<file path="config.mk">
export PLATFORM = ihp-sg13g2
export DESIGN_NAME = bin_to_bcd_seq_flat
export DESIGN_NICKNAME = d
export VERILOG_FILES = /design/src/rtl/bin_to_bcd_seq_if.sv /design/src/rtl/bin_to_bcd_seq.sv /design/src/flat_wrapper.sv
export SDC_FILE = /design/constraint.sdc
export NUM_CORES = 1
export LEC_CHECK = 0
export ABC_CLOCK_PERIOD_IN_PS = 1200
export BUFFER_PORTS_ARGS = -buffer_cell sg13g2_buf_4
export CAP_MARGIN = 20
export CORE_MARGIN = 20
export CORE_UTILIZATION = 35
export DETAILED_ROUTE_END_ITERATION = 12
export SYNTH_ARGS = -nofsm -noshare
export SYNTH_HDL_FRONTEND = slang
export SYNTH_SLANG_ARGS = --single-unit
</file>
<file path="constraint.sdc">
create_clock -name clk -period 1.2 [get_ports clk]
set_clock_uncertainty 0.15 [all_clocks]
set_input_delay 0.18 -clock clk [delete_from_list [all_inputs] [get_ports clk]]
set_output_delay 0.18 -clock clk [all_outputs]
set_load 0.01 [all_outputs]
</file>
<file path="src/rtl/bin_to_bcd_seq_if.sv">
// Valid/ready handshake bundle for the sequential binary-to-BCD converter.
// The producer and consumer of conversions use "master"; the converter uses "slave".
interface bin_to_bcd_seq_if #(
  parameter int unsigned WIDTH  = 8,
  parameter int unsigned DIGITS = 3
);
  logic                  in_valid;
  logic                  in_ready;
  logic [WIDTH-1:0]      bin_in;
  logic                  out_valid;
  logic                  out_ready;
  logic [4*DIGITS-1:0]   bcd_out;
  logic                  sign_out;

  modport master (
    output in_valid, bin_in, out_ready,
    input  in_ready, out_valid, bcd_out, sign_out
  );

  modport slave (
    input  in_valid, bin_in, out_ready,
    output in_ready, out_valid, bcd_out, sign_out
  );
endinterface

</file>
<file path="src/rtl/bin_to_bcd_seq.sv">
// Sequential double-dabble binary-to-BCD converter, one operand bit per clock,
// with optional two's-complement input converted as sign plus magnitude.
module bin_to_bcd_seq #(
  parameter int unsigned WIDTH     = 8,
  parameter int unsigned DIGITS    = 3,
  parameter bit          SIGNED_IN = 1'b0
) (
  input  logic            clk,
  input  logic            rst,
  bin_to_bcd_seq_if.slave bus
);
  localparam int unsigned CntW = $clog2(WIDTH + 1);
  localparam int unsigned AccW = 4 * DIGITS;

  function automatic bit params_ok();
    longint unsigned p10;
    if (WIDTH < 1 || WIDTH > 32) return 1'b0;
    if (SIGNED_IN && WIDTH < 2) return 1'b0;
    if (DIGITS < 1) return 1'b0;
    if (DIGITS >= 10) return 1'b1;
    p10 = 1;
    for (int unsigned i = 0; i < DIGITS; i++) p10 = p10 * 10;
    return p10 > ((64'd1 << WIDTH) - 64'd1);
  endfunction

  if (!params_ok()) begin : g_bad_params
    $fatal(1, "bin_to_bcd_seq: illegal WIDTH/DIGITS/SIGNED_IN combination");
  end

  typedef enum logic [1:0] {StIdle, StShift, StDone} state_e;

  state_e            state_q, state_d;
  logic [WIDTH-1:0]  opnd_q, opnd_d;
  logic [AccW-1:0]   acc_q, acc_d, acc_adj, acc_shl;
  logic [CntW-1:0]   cnt_q, cnt_d;
  logic              neg_q, neg_d;
  logic [AccW-1:0]   bcd_q, bcd_d;
  logic              sign_q, sign_d;

  // All digits are tested on their pre-adjust values, so the path is one
  // compare/add per digit regardless of WIDTH.
  always_comb begin
    acc_adj = acc_q;
    for (int unsigned i = 0; i < DIGITS; i++) begin
      if (acc_q[4*i +: 4] >= 4'd5) acc_adj[4*i +: 4] = acc_q[4*i +: 4] + 4'd3;
    end
    acc_shl = AccW'({acc_adj, opnd_q[WIDTH-1]});
  end

  always_comb begin
    state_d = state_q;
    opnd_d  = opnd_q;
    acc_d   = acc_q;
    cnt_d   = cnt_q;
    neg_d   = neg_q;
    bcd_d   = bcd_q;
    sign_d  = sign_q;
    unique case (state_q)
      StIdle: begin
        if (bus.in_valid) begin
          if (SIGNED_IN && bus.bin_in[WIDTH-1]) begin
            opnd_d = ~bus.bin_in + WIDTH'(1);
            neg_d  = 1'b1;
          end else begin
            opnd_d = bus.bin_in;
            neg_d  = 1'b0;
          end
          acc_d   = '0;
          cnt_d   = CntW'(WIDTH);
          state_d = StShift;
        end
      end
      StShift: begin
        acc_d  = acc_shl;
        opnd_d = opnd_q << 1;
        cnt_d  = cnt_q - CntW'(1);
        if (cnt_q == CntW'(1)) begin
          bcd_d   = acc_shl;
          sign_d  = neg_q;
          state_d = StDone;
        end
      end
      StDone: begin
        if (bus.out_ready) state_d = StIdle;
      end
      default: state_d = StIdle;
    endcase
  end

  always_ff @(posedge clk) begin
    if (rst) begin
      state_q <= StIdle;
      opnd_q  <= '0;
      acc_q   <= '0;
      cnt_q   <= '0;
      neg_q   <= 1'b0;
      bcd_q   <= '0;
      sign_q  <= 1'b0;
    end else begin
      state_q <= state_d;
      opnd_q  <= opnd_d;
      acc_q   <= acc_d;
      cnt_q   <= cnt_d;
      neg_q   <= neg_d;
      bcd_q   <= bcd_d;
      sign_q  <= sign_d;
    end
  end

  assign bus.in_ready  = (state_q == StIdle) && !rst;
  assign bus.out_valid = (state_q == StDone);
  assign bus.bcd_out   = bcd_q;
  assign bus.sign_out  = sign_q;
endmodule

</file>
<file path="src/flat_wrapper.sv">
// flat-port wrapper written by rule: the top's interface ports become plain ports
module bin_to_bcd_seq_flat 
#(
  parameter int unsigned WIDTH     = 8,
  parameter int unsigned DIGITS    = 3,
  parameter bit          SIGNED_IN = 1'b0
)
  (clk, rst, bus_in_valid, bus_bin_in, bus_out_ready, bus_in_ready, bus_out_valid, bus_bcd_out, bus_sign_out);
  bin_to_bcd_seq_if #(.WIDTH(WIDTH), .DIGITS(DIGITS)) bus_i ();
  input  logic clk;
  input  logic rst;
  input wire logic [$bits(bus_i.in_valid)-1:0] bus_in_valid;
  input wire logic [$bits(bus_i.bin_in)-1:0] bus_bin_in;
  input wire logic [$bits(bus_i.out_ready)-1:0] bus_out_ready;
  output wire logic [$bits(bus_i.in_ready)-1:0] bus_in_ready;
  output wire logic [$bits(bus_i.out_valid)-1:0] bus_out_valid;
  output wire logic [$bits(bus_i.bcd_out)-1:0] bus_bcd_out;
  output wire logic [$bits(bus_i.sign_out)-1:0] bus_sign_out;
  assign bus_i.in_valid = bus_in_valid;
  assign bus_i.bin_in = bus_bin_in;
  assign bus_i.out_ready = bus_out_ready;
  assign bus_in_ready = bus_i.in_ready;
  assign bus_out_valid = bus_i.out_valid;
  assign bus_bcd_out = bus_i.bcd_out;
  assign bus_sign_out = bus_i.sign_out;
  bin_to_bcd_seq #(.WIDTH(WIDTH), .DIGITS(DIGITS), .SIGNED_IN(SIGNED_IN)) u_core (.clk(clk), .rst(rst), .bus(bus_i));
endmodule
</file>
; ---- Word-level counts from Yosys, hierarchy flattened
; Index checks and enable logic that the tools add are counted.
; Widths: inputs -> output; s select.
[word_totals]
register_bits = 38
input_bits = 12
out_inout_bits = 15
wordCells = 38
[op_classes]
add_sub_neg = 4
order_cmp = 3
eq_ne = 6
muxes = 13
reduce_logical = 7
[op_table]
columns = op, n
row1 = $pmux 12 s2, 1
row2 = $pmux 8 s2, 1
row3 = $ge 4x3->1 const B, 3
row4 = $mux 12, 1
row5 = $mux 4, 3
row6 = $add 4x2->4 const B, 2
row7 = $mux 8, 1
row8 = $pmux 4 s2, 1
row9 = $mux 2, 3
row10 = $pmux 2 s3, 1
row11 = $eq 4x1->1 const B, 1
row12 = $ne 2x2->1 const B, 2
row13 = $reduce_and 2->1, 2
row14 = $sub 4x1->4 const B, 1
row15 = $add 3x2->3 const B, 1
row16 = $mux 3, 1
row17 = $reduce_and 3->1, 1
row18 = $eq 2x1->1 const B, 1
row19 = $eq 2x2->1 const B, 1
row20 = $logic_not 2->1, 1
row21 = $ne 2x1->1 const B, 1
row22 = $reduce_bool 2->1, 1
row23 = $logic_and 1x1->1, 1
row24 = $logic_not 1->1, 1

; ---- Longest topological paths before layout
; Gate-level depths: netlist (run 1).
[logic_depth]
ltp_word = 3
ltp_mapped = 6
ltp_nobuf = 4

; ---- Worst setup path after synthesis (run 1)
; No wires, ideal clock.
[synth_path]
kind = flip-flop to flip-flop
startpoint = reg u_core.cnt_q[0]
endpoint = reg u_core.bcd_q[1] (netlist: u_core.bus.bcd_out[1])
t_arrival_ns = 0.836
slack_ns = 0.089
path_stages_with_launch = 6
path_cell_list = dfrbpq_1 > nand2b_1 > nor4_2 > buf_8 > nand2_1 > a21oi_2
[synth_via]
elab_chain_len = 2
[synth_lines]
columns = element, line
row1 = from (decl), bin_to_bcd_seq.sv:35  ; logic [CntW-1:0] cnt_q, cnt_d;
row2 = from (signal assigned), bin_to_bcd_seq.sv:103  ; cnt_q <= cnt_d;
row3 = $eq 4x1->1, bin_to_bcd_seq.sv:77  ; if (cnt_q == CntW'(1)) begin
row4 = $reduce_and 2->1 (no source line), -
row5 = to (signal assigned), bin_to_bcd_seq.sv:97  ; bcd_q <= '0;
row6 = to (signal assigned), bin_to_bcd_seq.sv:105  ; bcd_q <= bcd_d;
row7 = to (decl), bin_to_bcd_seq.sv:37  ; logic [AccW-1:0] bcd_q, bcd_d;
; No other way between the ends.
; A chain may end at the register's enable or synchronous reset.

; ---- Worst setup path after layout (run 1)
[layout_path]
startpoint = reg u_core.state_q[0]
endpoint = out bus_in_ready
[layout_via]
elab_chain_len = 2
[layout_lines]
columns = element, line
row1 = from (decl), bin_to_bcd_seq.sv:32  ; state_e state_q, state_d;
row2 = from (signal assigned), bin_to_bcd_seq.sv:92  ; state_q <= StIdle;
row3 = from (signal assigned), bin_to_bcd_seq.sv:100  ; state_q <= state_d;
row4 = $logic_not 2->1, bin_to_bcd_seq.sv:110  ; assign bus.in_ready = (state_q == StIdle) && !rst;
row5 = $logic_and 1x1->1, bin_to_bcd_seq.sv:110
row6 = to (decl), flat_wrapper.sv:15  ; output wire logic [$bits(bus_i.in_ready)-1:0] bus_in_ready;
; No other way between the ends.

==> impl_metrics.tcl, run 1 <==
set metrics [dict create \
    h-tree-depth 3 \
    max_freq_mhz 861.4 \
    worst_setup_path_end_kind "output port" \
    drt_first_iter_violations 83 \
    grt_pass1_vias 1818 \
    power_w 0.002609 \
    synthCells 226 \
    root_buffer "buf_4" \
    firstDrtPassIters 4 \
    setup_viol 0 \
    cpPeakStageDelay_ns 0.20 \
    min_to "u_core.state_q[0]" \
    antenna_found_initial 0 \
    n_antenna_cell 0 \
    drv_fanout 0 \
    tap_cells 0 \
    r2r_start "u_core.state_q[1]" \
    netlist.area_leader.share 0.5209 \
    dp.cells 303 \
    vias 1769 \
    core_area_um2 9907 \
    postSynthAreaPerCell_um2 15.82 \
    slowest_stage "dfrbpq_2" \
    dieWidth_um 141.1 \
    max-slew-margin-rel 0.9006 \
    antenna_left 0 \
    hold_depth 3 \
    synth-main-ff-cell "dfrbpq_1" \
    grt_max_degree 9 \
    placed_cell_area_um2 4284 \
    post_drt_wl_per_cell_um 21.05 \
    reg2reg_slack_ns 0.08 \
    grt.total_usage 0.04928 \
    fin_cells 319 \
    syn-cell-area_um2 3574 \
    vias_per_cell 5.545 \
    tightest_slew_ns 0.2492 \
    worst_ep_arrival_time_ns 0.83 \
    drc 0 \
    cpMostUsedCell "buf_4" \
    worstPathMaxFanout 8 \
    ir_worst_vdd_mv 4.543 \
    synth.largest_area_cell "dfrbpq_1" \
    grt_pass1_wl_um 10860 \
    ys_seq_area_frac 0.5209 \
    cts_tree "done" \
    worstSkewPairLatency_ns 0.23 \
    ys_warn_count 1 \
    hold_violations 0 \
    final_area_um2 4536 \
    worstRegToRegCells 5 \
    wirelength_um 6716 \
    fin_ws_ns 0.03905 \
    synth_top_cells_by_area "dfrbpq_1 52%, nor2_1 7.1%, o21ai_1 5.8%" \
    io_pins 27 \
    gp_congestion 0.4604 \
    row_count 26 \
    reg2reg_to "u_core.bus.bcd_out[2]" \
    cts_buffers 9 \
    synthDistinctLibCells 31 \
    clock-sinks 38 \
    status "finished, final reports clean" \
    crit_type "register to output port" \
    leakage_nw 354.4 \
    drive_above_1_share 0.1787 \
    fillers 607 \
    startpoint_type "register" \
    maxCapViolations 0 \
    hold_ws_ns 0.03575 \
    min_period_ns 1.161 \
    io_buffers 25 \
    synthTopCellsByCount "38 x dfrbpq_1, 35 x nor2_1, 23 x o21ai_1" \
    slew_viol_final 0 \
    hold_path.class "input port to register" \
    power.density_nw_per_um2 575.2 \
    synth.most_common_cell "dfrbpq_1" \
    area_growth_pct 26.90 \
    dp_slack_ns 0.05269 \
    hold_start "bus_in_valid" \
    dp_hpwl_um 5219 \
    fp.dieH_um 141.1 \
    rsz0062_at_grt "true" \
    finalNetCount 331 \
    start_util 0.3608 \
    dieArea_um2 19900 \
    cts.clk_slew.worst_paths_ns 0.04 \
    worstPathRequired_ns 0.87 \
    grt_overflow 0 \
    cts_max_path_buffers 2 \
    ys_ff_latch 38 \
    fin_crit_sh 0.9675 \
    path_cells "buf_8 > buf_4 > nor3_2 > buf_4" \
]
## power by group
group          total [W]  internal [W]  switching, W
logic           0.000235      0.000106      0.000129
registers        0.00179       0.00177     0.0000226
clock network   0.000579      0.000280      0.000299
total            0.00261       0.00216      0.000450
## logic make-up after synthesis
| kind of cell | Yosys count | synth area share |
|---|---|---|
| simple gates | 101 | 0.2417 |
| compound gates | 57 | 0.1613 |
| flops | 38 | 0.5209 |
| buf+inv | 24 | 0.05382 |
| xor+xnor | 2 | 0.008123 |
| mux | 2 | 0.01015 |
| other cells | 2 | 0.004062 |
## final cells by class
class	instances	area, um2	share of cell area
clock buffer	9	130.6	0.02880
multi-input combinational	162	1524	0.3360
timing repair buffer	57	656.8	0.1448
clock inverter	2	10.89	0.002400
tie	39	283.0	0.06240
sequential	38	1865	0.4112
inverter	12	65.32	0.01440
## stage by stage
| step | util | TNS [ns] |
|---|---|---|
| 2_1_floorplan | - | 0 |
| 3_3_place_gp | 0.4324 | 0 |
| 3_5_place_dp | 0.4324 | 0 |
| 4_1_cts | 0.4496 | 0 |
| 5_1_grt | 0.4579 | -0.02974 |
| 6_report | 0.4579 | 0 |
## worst max path at each step
stage / slack [ns] / endpoint / start / depth (start not counted)
2_1_floorplan: 0.09 / u_core.bus.bcd_out[1] / u_core.cnt_q[0] / 5
3_3_place_gp: 0.09 / u_core.bus.bcd_out[5] / u_core.cnt_q[1] / 5
3_5_place_dp: 0.05 / u_core.bus.bcd_out[1] / u_core.state_q[1] / 5
4_1_cts: 0.01 / bus_in_ready / u_core.state_q[0] / 4
5_1_grt: -0.03 / bus_in_ready / u_core.state_q[0] / 4
6_report: 0.04 / bus_in_ready / u_core.state_q[0] / 4
## layout by cell type, fill, tap and decap left out, drive strengths merged, types with 2 or more instances in the layout
| cell type | instances |
|---|---|
| buf | 65 |
| mux2 | 2 |
| nand3 | 7 |
| inv | 14 |
| a221oi | 2 |
| nor4 | 3 |
| xnor2 | 2 |
| nor3 | 16 |
| nand2b | 8 |
| tiehi | 38 |
| and2 | 3 |
| a22oi | 16 |
| o21ai | 23 |
| nand2 | 20 |
| a21oi | 15 |
| dfrbpq | 38 |
| or2 | 5 |
| nor2 | 36 |
## registers in the layout, summed over array words and instances, names as in the netlist
name,count
u_core.bus.bcd_out,12
u_core.state_q,2
u_core.acc_q,12
u_core.opnd_q,8
u_core.cnt_q,4
## layer usage
metal / wire length, um / track usage / part of all wire / vias up
Metal5: 0 / 0 / 0 / -
Metal4: 80 / 0 / 0.012 / 0
Metal3: 2807 / 0.07409 / 0.42 / 19
Metal2: 3829 / 0.1302 / 0.57 / 799
Metal1: - / - / - / 951
## critical path, delay by kind of cell, from the launching register on
kind                   cells  cell delay (ns)
AND/OR/NAND/NOR            1             0.10
flip-flops                 1             0.20
buffers and inverters      3             0.30
## repair_timing
item | CTS | global route
hold endpoints to repair | 1 | 0
gates resized for setup | 3 | 10
pin swaps | 0 | 2
setup endpoints to repair | 1 | 14
setup buffers | 0 | 4
hold buffers | 1 | 0
Note: power is estimated with default switching activity, not from simulation.
==> run 2: changes to the inputs <==
Settings changed: ABC_CLOCK_PERIOD_IN_PS 1200 to 1400, SKIP_CTS_REPAIR_TIMING set to 1.
Clock period 1.2 ns to 1.4 ns, I/O delays scaled along.
==> run 2 against run 1 <==
Final cell count is 4.4% lower. Total power is 15% lower. Worst hold slack better by 0.033 ns. Routed wire length fell by 3.9%. Critical path depth unchanged. Clock-buffer cell count stayed put. Worst setup slack improved by 0.050 ns. Flip-flop and latch count unchanged. Cell area shrank 3.7%. First-iteration DRC count unchanged. Critical path type unchanged. Largest cell class unchanged. Largest power group unchanged. Highest routed layer unchanged.
==> impl_metrics.tcl, run 2 (synthesis gave the netlist of run 1 again) <==
set metrics [dict create \
    slowest_stage "dfrbpq_1" \
    worstRegToRegCells 5 \
    worstPathRequired_ns 1.04 \
    max-slew-margin-rel 0.8860 \
    maxCapViolations 0 \
    drt_first_iter_violations 83 \
    io_pins 27 \
    wirelength_um 6455 \
    metal3_usage 0.07445 \
    root_buffer "buf_4" \
    grt.total_usage 0.04717 \
    busiest_layer "Metal2" \
    start_util 0.3608 \
    fin_crit_sh 0.9364 \
    cts.clk_slew.worst_paths_ns 0.04 \
    use_metal2 0.1199 \
    h-tree-depth 3 \
    cp.depth 4 \
    metal4_usage 0 \
    ir_worst_vdd_mv 5.432 \
    area_growth_pct 22.18 \
    grt_pass1_vias 1717 \
    crit_type "register to output port" \
    status "finished, final reports clean" \
    dieArea_um2 19900 \
    cpPeakStageDelay_ns 0.24 \
    leakage_nw 365.8 \
    finalSetupTns_ns 0 \
    antenna_left 0 \
    grt_overflow 0 \
    worst_ep_arrival_time_ns 0.95 \
    drv_fanout 0 \
    setup_viol 0 \
    drc 0 \
    finalNetCount 317 \
    antenna_found_initial 0 \
    worst_setup_path_end_kind "output port" \
    drive_above_1_share 0.1508 \
    row_count 26 \
    worstSkewPairLatency_ns 0.23 \
    firstDrtPassIters 4 \
    grt_pass1_wl_um 10310 \
    startpoint_type "register" \
    rsz0062_at_grt "false" \
    dp_hpwl_um 5019 \
    reg2reg_slack_ns 0.18 \
    crit_start "u_core.state_q[0]" \
    crit_end "bus_in_ready" \
    cts_buffers 9 \
    slew_viol_final 0 \
    vias_per_cell 5.485 \
    min_period_ns 1.311 \
    n_antenna_cell 0 \
    hold_violations 0 \
    max_freq_mhz 762.8 \
    crit_family "buffers and inverters" \
    path_cells "buf_1 > buf_2 > nor3_1 > buf_4" \
    cts_tree "done" \
    grt_max_degree 9 \
    clock-sinks 38 \
    cts_max_path_buffers 2 \
    post_drt_wl_per_cell_um 21.16 \
    r2r_start "u_core.cnt_q[0]" \
    power.density_nw_per_um2 506.0 \
    cp_num_buf_inv 3 \
    power_w 0.002210 \
    tightest_slew_ns 0.2857 \
    fp.dieH_um 141.1 \
    core_area_um2 9907 \
    vias 1673 \
    hold_path.class "input port to register" \
    dieWidth_um 141.1 \
    layout_common_cells "38 x dfrbpq_1, 38 x tiehi, 34 x nor2_1, 34 x buf_4, 23 x o21ai_1" \
    io_buffers 25 \
    worstPathMaxFanout 8 \
    gp_congestion 0.4641 \
    reg2reg_to "u_core.bus.bcd_out[6]" \
    tap_cells 0 \
]
[run 2: worst register-to-register path: cells and delay by family (launching register included)]
kind | cells | stage delay, ns
flops | 1 | 0.23
compound gates | 2 | 0.15
simple gates | 2 | 0.37
buf+inv | 1 | 0.19
[run 2: power breakdown]
| group | internal, W | total, W | switching, W |
|---|---|---|---|
| clock network | 0.000240 | 0.000490 | 0.000250 |
| registers | 0.00152 | 0.00154 | 0.0000240 |
| logic | 0.0000761 | 0.000178 | 0.000102 |
[run 2: per-layer routing]
layer	routed length [um]	vias up	part of all wire
Metal1	-	924	-
Metal2	3623	734	0.56
Metal3	2775	15	0.43
Metal4	56	0	0.0087
Metal5	0	-	0
[run 2: area by class of cell]
type / instances / area (um2)
inverters: 12 / 65.32
repair buffers: 43 / 506.2
fillers: 608 / 5539
tie cells: 39 / 283.0
clock buffers: 9 / 130.6
clock inverters: 2 / 10.89
multi-input cells: 162 / 1510
flip-flops and latches: 38 / 1862
[run 2: how the worst min path moves through the flow]
stage                          start  depth (start not counted)               endpoint
2_1_floorplan       u_core.opnd_q[7]                          2  u_core.bus.bcd_out[0]
3_3_place_gp        u_core.opnd_q[7]                          2  u_core.bus.bcd_out[0]
3_5_place_dp   u_core.bus.bcd_out[1]                          2  u_core.bus.bcd_out[1]
4_1_cts                          rst                          2       u_core.acc_q[11]
5_1_grt                bus_out_ready                          3      u_core.state_q[1]
6_report                bus_in_valid                          3      u_core.state_q[0]
[run 2: stage by stage]
| step | setup WS [ns] | util | hold WS (ns) | instances | cell area, um2 |
|---|---|---|---|---|---|
| after detailed placement | 0.1771 | 0.4244 | 0.1540 | 293 | 4204 |
| after global placement | 0.2206 | 0.4244 | 0.1563 | 293 | 4204 |
| after floorplan | 0.2891 | - | 0.1358 | 263 | 3843 |
| after CTS | 0.03741 | 0.4386 | -0.02672 | 304 | 4345 |
| after global routing | 0.01284 | 0.4408 | 0.06354 | 305 | 4367 |
| final | 0.08904 | 0.4408 | 0.06837 | 305 | 4367 |
